===== config.mk =====
export PLATFORM = ihp-sg13g2
export DESIGN_NAME = serial_adder
export DESIGN_NICKNAME = d
export VERILOG_FILES = /design/src/rtl/serial_adder.sv
export SDC_FILE = /design/constraint.sdc
export NUM_CORES = 1
export LEC_CHECK = 0
export ABC_CLOCK_PERIOD_IN_PS = 1400
export BUFFER_PORTS_ARGS = -buffer_cell sg13g2_buf_2
export CORE_MARGIN = 25
export CORE_UTILIZATION = 50
export DETAILED_ROUTE_END_ITERATION = 7
export PLACE_DENSITY = 0.77
export REMOVE_ABC_BUFFERS = 1
export SYNTH_ARGS = -nofsm -noshare
export SYNTH_HDL_FRONTEND = slang
export SYNTH_SLANG_ARGS = --single-unit

===== constraint.sdc =====
create_clock -name clk -period 1.4 [get_ports clk]
set_clock_uncertainty 0.1 [all_clocks]
set_input_delay 0.42 -clock clk [delete_from_list [all_inputs] [get_ports clk]]
set_output_delay 0.42 -clock clk [all_outputs]
set_load 0.1 [all_outputs]

===== src/rtl/serial_adder.sv =====
// Bit-serial adder/subtractor: one full adder and one carry flop, LSB first,
// one result bit per clock, with an IDLE/RUN/DONE control FSM.
module serial_adder #(
    parameter int WIDTH = 8
) (
    input  logic             clk,
    input  logic             rst,
    input  logic             start,
    input  logic [WIDTH-1:0] a,
    input  logic [WIDTH-1:0] b,
    input  logic             cin,
    input  logic             sub,
    output logic             busy,
    output logic             done,
    output logic [WIDTH-1:0] sum,
    output logic             cout,
    output logic             overflow,
    output logic [1:0]       dbg_state
);

    localparam int CW = $clog2(WIDTH + 1);

    typedef enum logic [1:0] {
        S_IDLE = 2'd0,
        S_RUN  = 2'd1,
        S_DONE = 2'd2
    } state_e;

    state_e state_q, state_d;

    logic [WIDTH-1:0] a_q, a_d;
    logic [WIDTH-1:0] b_q, b_d;
    logic [WIDTH-1:0] acc_q, acc_d;
    logic [WIDTH-1:0] sum_q, sum_d;
    logic             carry_q, carry_d;
    logic             cout_q, cout_d;
    logic             ovf_q, ovf_d;
    logic [CW-1:0]    cnt_q, cnt_d;

    logic fa_sum;
    logic fa_carry;
    logic last_bit;

    assign fa_sum   = a_q[0] ^ b_q[0] ^ carry_q;
    assign fa_carry = (a_q[0] & b_q[0]) | (carry_q & (a_q[0] ^ b_q[0]));
    assign last_bit = (cnt_q == CW'(WIDTH - 1));

    // State register
    always_ff @(posedge clk or posedge rst) begin
        if (rst) begin
            state_q <= S_IDLE;
        end else begin
            state_q <= state_d;
        end
    end

    // Next-state logic
    always_comb begin
        state_d = state_q;
        case (state_q)
            S_IDLE:  if (start) state_d = S_RUN;
            S_RUN:   if (last_bit) state_d = S_DONE;
            S_DONE:  state_d = S_IDLE;
            default: state_d = S_IDLE;
        endcase
    end

    // Outputs decoded from registered state only
    always_comb begin
        busy      = (state_q == S_RUN);
        done      = (state_q == S_DONE);
        dbg_state = state_q;
    end

    // Datapath next-state: subtraction is A + ~B + 1, so cout=1 means no borrow
    always_comb begin
        a_d     = a_q;
        b_d     = b_q;
        acc_d   = acc_q;
        sum_d   = sum_q;
        carry_d = carry_q;
        cout_d  = cout_q;
        ovf_d   = ovf_q;
        cnt_d   = cnt_q;
        case (state_q)
            S_IDLE: begin
                if (start) begin
                    a_d     = a;
                    b_d     = sub ? ~b : b;
                    carry_d = sub ? 1'b1 : cin;
                    cnt_d   = '0;
                end
            end
            S_RUN: begin
                a_d              = a_q >> 1;
                b_d              = b_q >> 1;
                acc_d            = acc_q >> 1;
                acc_d[WIDTH-1]   = fa_sum;
                carry_d          = fa_carry;
                cnt_d            = cnt_q + CW'(1);
                if (last_bit) begin
                    // carry_q here is the carry into the MSB
                    sum_d  = acc_d;
                    cout_d = fa_carry;
                    ovf_d  = carry_q ^ fa_carry;
                end
            end
            default: ;
        endcase
    end

    always_ff @(posedge clk or posedge rst) begin
        if (rst) begin
            a_q     <= '0;
            b_q     <= '0;
            acc_q   <= '0;
            sum_q   <= '0;
            carry_q <= 1'b0;
            cout_q  <= 1'b0;
            ovf_q   <= 1'b0;
            cnt_q   <= '0;
        end else begin
            a_q     <= a_d;
            b_q     <= b_d;
            acc_q   <= acc_d;
            sum_q   <= sum_d;
            carry_q <= carry_d;
            cout_q  <= cout_d;
            ovf_q   <= ovf_d;
            cnt_q   <= cnt_d;
        end
    end

    assign sum      = sum_q;
    assign cout     = cout_q;
    assign overflow = ovf_q;

endmodule


**Word-level counts from Yosys, hierarchy flattened**

Cells that the tools add are included.

- $add $sub $neg: 1
- Equal/unequal tests: 5
- Muxes and demuxes: 13
- Bitwise logic cells: 7
- Reduce and logical (&&, ||, !) cells: 5

Operators with widths:

| kind | number |
|---|---|
| $pmux 8 s2 | 2 |
| $mux 8 | 3 |
| $not 8->8 | 1 |
| $pmux 4 s2 | 1 |
| $reduce_and 2->1 | 3 |
| $add 4x1->4 const B | 1 |
| $eq 4x3->1 const B | 1 |
| $mux 2 | 2 |
| $mux 4 | 1 |
| $pmux 2 s2 | 1 |
| $xor 1x1->1 | 3 |
| $and 1x1->1 | 2 |
| $eq 2x1->1 const B | 1 |
| $eq 2x2->1 const B | 1 |
| $logic_not 2->1 | 1 |
| $mux 1 | 2 |
| $ne 2x1->1 const B | 1 |
| $ne 2x2->1 const B | 1 |
| $pmux 1 s2 | 1 |
| $reduce_bool 2->1 | 1 |
| $or 1x1->1 | 1 |

- Bits in registers: 41
- Output and inout bits: 14

**Depth between registers and ports, before layout**

Gate-level depths: netlist of run 1.

- Depth in word-level cells: 4
- Gate-level depth with buffers: 6
- Mapped depth without buffers: 4

**Worst setup path after synthesis of run 1**

OpenSTA, ideal clock, no wires.

- Kind: reg-to-output
- Start: register state_q[1] (netlist: dbg_state[1])
- End: output port done
- Data arrival time: 1.563 ns
- Required time: 0.880 ns
- Slack: -0.683 ns
- Cell stages (with the launch flop): 4
- Cells stage by stage: dfrbpq_1 > buf_1 > buf_1 > nor2b_1

- Longest elaborated chain between the ends: 1

RTL lines:

| item | RTL line | RTL |
|---|---|---|
| start, declared | 29 | `state_e state_q, state_d;` |
| start signal, assigned | 53 | `state_q <= state_d;` |
| $eq 2x2->1 | 71 | `done = (state_q == S_DONE);` |
| end, declared | 14 | `output logic done,` |

Every way passes these cells.

**Final worst setup path of run 1**

- Start: register state_q[0] (netlist: dbg_state[0])
- End: output port done

The elaborated chain is that of the path after synthesis.

==> results of run 1 <==
==> cell type report <==
class,instances,area (um2)
clock buffer,9,131
fill,317,2470
inverter,7,52.6
multi-input combinational,113,1310
sequential,40,1960
timing repair buffer,59,599
==> repair_timing <==
| item | in CTS | in global routing |
|---|---|---|
| resized for setup | 2 | 4 |
| hold endpoints to repair | 0 | 0 |
| endpoints found under the setup margin | 2 | 3 |
==> per-layer routing <==
layer | track usage | wire [um] | part of all wire | vias to the layer above
Metal5 | 0 | 0 | 0 | -
Metal4 | 0 | 139 | 0.024 | 0
Metal3 | 0.0769 | 2790 | 0.47 | 39
Metal2 | 0.122 | 2980 | 0.50 | 653
Metal1 | - | - | - | 756
==> worst reg2reg max path: stages (launching register included) <==
cell and delay, ns:
dfrbpq_1 0.23, nand3_1 0.14, or3_2 0.26, inv_8 0.04
buf_2 0.13, mux2_1 0.18
==> per-stage QoR <==
stage / instance area [um2] / std cells / util / setup slack [ns] / total power, W
after CTS: 4030 / 228 / 0.618 / 0.00502 / 0.00447
after global placement: 3890 / 219 / 0.596 / 0.194 / 0.00394
after global routing: 4050 / 228 / 0.622 / 0.00191 / 0.00468
after detailed placement: 3890 / 219 / 0.596 / 0.165 / 0.00400
final: 4050 / 228 / 0.622 / 0.0673 / 0.00446
after floorplan: 3320 / 160 / - / -0.716 / 0.00358
==> power breakdown <==
group / total, W / switching (W) / internal [W]
clock network: 0.000463 / 0.000228 / 0.000235
registers: 0.00245 / 0.000222 / 0.00223
logic: 0.00155 / 0.000929 / 0.000618
==> final timing paths <==
path	end	slack, ns	cells after the start
min	b_q[5]$_DFFE_PP0P_	0.20	2
max reg2reg	sum[2]$_DFFE_PP0P_	0.19	5
max	done	0.07	2
min in group asynchronous	dbg_state[0]$_DFFE_PP0P_	0.38	2
max in group asynchronous	sum[6]$_DFFE_PP0P_	0.48	4
min reg2reg	b_q[5]$_DFFE_PP0P_	0.20	2
==> cells by family (layout without fill, tap and decap cells) <==
group                  count (synthesis)  count (layout)
AO/OA/AOI/OAI                         54              54
XOR/XNOR                              10              10
buffers and inverters                 19              75
flip-flops                            40              40
multiplexers                          20              20
AND/OR/NAND/NOR                       29              29
==> cell usage after synthesis <==
library cell and instances:
nor3_1 1, buf_2 2, xor2_1 7, inv_1 6, a21o_1 1, xnor2_1 3
or2_1 3, buf_1 8, nand2b_2 1, nor2_1 3, nand3_1 3, a22oi_1 14
nor2b_2 1, o21ai_1 38, buf_8 1, nand2b_1 4, inv_8 1, nor2b_1 9
buf_4 1, nand3b_1 1, a221oi_1 1, or3_2 1, mux2_1 20, dfrbpq_1 40
nand2_1 1, nor4_1 1
==> registers in the layout, indices dropped and copies added, names as in the netlist <==
name / count
a_q: 8
acc_q: 7
dbg_state: 2
sum: 8
cout: 1
overflow: 1
cnt_q: 4
b_q: 8
carry_q: 1
==> metrics.csv, run 1 <==
metric,value,unit
post-route ant nets,0,
share of the yosys chip area belonging to registers,0.571,
delay of the slowest critical-path stage,0.24,ns
area fraction of the dominant cell type after synthesis,0.571,
Cell variety after synth,26,
Total Neg Setup Slack,0,ns
minimum clock period,1.33,ns
Crit path max-delay family,flip-flops,
CTS Hold Bufs,0,
# setup viols final,0,
Iter 0 DRT Violations,102,
crit start category,flip-flop,
Pwr Density,1100,nW/um2
total track usage,0.0485,
H-tree depth,3,
peak supply drop,4.18,mV
Syn Area/Cell,20.0,um2
drt drc,0,
Setup crit end kind,primary output,
hpwl dp,4.66,mm
core area,6520,um2
"commonest non-fill, non-tap cell in the layout",dfrbpq_1,
Post-CTS Repair Setup Buffers,0,
Final #Nets,251,
Skew-Pair Late Insertion Delay,0.22,ns
Worst-path clk slew,0.04,ns
combinational family with the most area after synthesis,compound AO/OA/AOI/OAI gates,
post-synthesis compound-gate area fraction,0.153,
fraction of layout cells with a size suffix above 1,0.228,
vias in the first global route,1515,
xor-xnor portion of the synthesized cell area,0.0423,
Max clock buf depth,2,
multiplexer area fraction after synthesis,0.106,
number of synthesized register bits,40,
port bufs,34,
Crit Path Max Fanout,7,
Avg WL per Cell,25.9,um
CP Launch Point,dbg_state[0]$_DFFE_PP0P_,
initial antenna violation count,0,
HP Start,b_q[5]$_DFFE_PP0P_,
die area,17700,um2
Worst Max-Slew Pin Slew,0.221,ns
io pins,35,
CP bufs+invs,1,
Max-slew headroom,0.912,
Hold WC Path Type,flip-flop to flip-flop,
Initial Util,0.527,
most frequent cells in the layout,"dfrbpq_1, o21ai_1, buf_2",
Tap Cells,0,
Worst Hold Slack,0.201,ns
vias,1448,
LEAKAGE,182,nW
Layout area overhead,18.0,%
simple-gate share of the synthesized area,0.0804,
first-pass GRT wire length,9.48,mm
maxcap violations,0,
die height,133,um
TritonRoute pass-1 iters,4,
root buffer cell,buf_4,
CP cell instances,"nor2b_1, buf_16",
WS Path Type,flip-flop to primary output,
highest-delay cell along the critical path,dfrbpq_1,
Worst Path Required,0.88,ns
num rows,21,
vias per cell,6.35,
maximum clock frequency,0.750,GHz
"Hold Vio Cnt, Final",0,
Clock Sinks,40,
total congestion overflow,0,
cts bufs inserted,9,
FF-to-FF Start,cnt_q[0]$_DFFE_PP0P_,
Horiz. Die Dim,133,um
setup repair after global routing missed its margin,false,
Pins Over Slew Limit,0,
status,finished clean,
fin crit share,0.952,
final WL,5.91,mm
largest net degree at the start of global routing,9,
"Cell Area, Synth",3430,um2
"top cells by area, synth","dfrbpq_1, mux2_1, o21ai_1, a22oi_1, xor2_1",
Post-Synthesis Cells,172,
number of diodes,0,
CTS tree,done,
placer congestion estimate,0.497,
crit path DAT,0.81,ns
"area leader, netlist",dfrbpq_1,
Synth Warn #,1,
pins over their fanout limit,0,
Note: power is estimated with default switching activity, not from simulation.
==> inputs of run 2 (changes only) <==
Settings changed: CORE_MARGIN 25 to 30, CTS_BUF_LIST set to sg13g2_buf_16.
==> metrics.csv, run 2 (synthesized netlist as in run 1, its figures left out) <==
metric,value,unit
setup repair after global routing missed its margin,false,
Pins Over Slew Limit,0,
drt drc,0,
CTS tree,done,
maxcap violations,0,
Horiz. Die Dim,143,um
io pins,35,
most frequent cells in the layout,"dfrbpq_1, o21ai_1, buf_2",
vias,1446,
vias in the first global route,1480,
Layout area overhead,25.8,%
root buffer cell,buf_16,
Avg WL per Cell,27.3,um
first-pass GRT wire length,9.49,mm
fin crit share,0.950,
LEAKAGE,175,nW
minimum clock period,1.33,ns
"commonest non-fill, non-tap cell in the layout",dfrbpq_1,
core area,6550,um2
crit path DAT,0.81,ns
die area,20400,um2
Hold WC Path Type,flip-flop to flip-flop,
CP cell instances,"buf_1, buf_4",
WS Path Type,flip-flop to primary output,
# setup viols final,0,
total congestion overflow,0,
hpwl dp,4.94,mm
"Hold Vio Cnt, Final",0,
pins over their fanout limit,0,
Tap Cells,0,
Worst R2R End,sum[3]$_DFFE_PP0P_,
port bufs,34,
worst setup margin,0.0695,ns
num rows,21,
Skew-Pair Late Insertion Delay,0.16,ns
hold path cells,2,
initial antenna violation count,0,
cts bufs inserted,9,
vias per cell,6.37,
CTS Hold Bufs,0,
Metal4 wire length,70,um
wl on Metal2,3.23,mm
fraction of layout cells with a size suffix above 1,0.238,
Initial Util,0.524,
DP Worst Slack,0.0652,ns
Worst Hold Slack,0.193,ns
Clock Sinks,40,
Max-slew headroom,0.909,
H-tree depth,3,
Hold Path End,b_q[5]$_DFFE_PP0P_,
post-route ant nets,0,
placer congestion estimate,0.521,
Setup crit end kind,primary output,
Final #Nets,250,
Pwr Density,1220,nW/um2
Worst R2R Path Depth,5,
Iter 0 DRT Violations,93,
delay of the slowest critical-path stage,0.25,ns
die height,143,um
highest-delay cell along the critical path,dfrbpq_1,
reg2reg setup slack,0.15,ns
routed wl Metal3,2.90,mm
status,finished clean,
Cells after DPL,218,
TritonRoute pass-1 iters,4,
total track usage,0.0424,
Crit Path Max Fanout,7,
Worst-path clk slew,0.02,ns
final WL,6.21,mm
Finished Layout Cells,227,
largest net degree at the start of global routing,9,
Worst Path Required,0.88,ns
FF-to-FF Start,cnt_q[0]$_DFFE_PP0P_,
Worst Max-Slew Pin Slew,0.228,ns
number of diodes,0,
Max clock buf depth,2,
peak supply drop,6.63,mV
HP Start,b_q[5]$_DFFE_PP0P_,
maximum clock frequency,0.752,GHz
Storage cell area,1960,um2
crit start category,flip-flop,
Multi-input gate area,1310,um2
Layout fillers,311,
==> run 2: cell type report <==
type,count,share of cell area
Sequential cell,40,0.454
Multi-Input combinational cell,113,0.303
Timing Repair Buffer,58,0.137
Clock buffer,9,0.0945
Inverter,7,0.0122
==> run 2: stage by stage <==
stage          power [W]   util  TNS [ns]  cell area (um2)
3_5_place_dp     0.00402  0.596         0             3900
6_report         0.00528  0.659         0             4320
2_1_floorplan    0.00358      -    -13.03             3320
4_1_cts          0.00531  0.658         0             4310
3_3_place_gp     0.00396  0.596         0             3900
5_1_grt          0.00548  0.659         0             4320
==> run 2: power by group <==
part | internal [W] | switching [W]
clock | 0.000931 | 0.000342
sequential | 0.00223 | 0.000231
combinational | 0.000604 | 0.000940
total | 0.00377 | 0.00151
==> run 2: worst max-delay path: cells and delay by family (launching register included) <==
family	cells	cell delay, ns
buffers and inverters	2	0.40
flip-flops	1	0.25
==> run 2: what timing repair did <==
action,in CTS,in global routing
gates resized for setup,0,2
endpoints found under the hold margin,0,0
setup buffers,0,0
endpoints found under the setup margin,0,2
==> run 2: worst max-delay path by stage <==
stage	from	end	slack [ns]
after global placement	start	a_q[5]$_DFFE_PP0P_	0.14
after global routing	dbg_state[0]$_DFFE_PP0P_	dbg_state[0]	0.03
final	dbg_state[0]$_DFFE_PP0P_	dbg_state[0]	0.07
after CTS	dbg_state[1]$_DFFE_PP0P_	busy	0.01
after detailed placement	start	a_q[7]$_DFFE_PP0P_	0.07
after floorplan	dbg_state[1]$_DFFE_PP0P_	done	-0.72
==> run 2: routing by layer <==
| metal | part of all wire | global-route usage | vias up |
|---|---|---|---|
| Metal2 | 0.52 | 0.100 | 670 |
| Metal3 | 0.47 | 0.0722 | 19 |
| Metal5 | 0 | 0 | - |
| Metal1 | - | - | 757 |
| Metal4 | 0.011 | 0 | 0 |
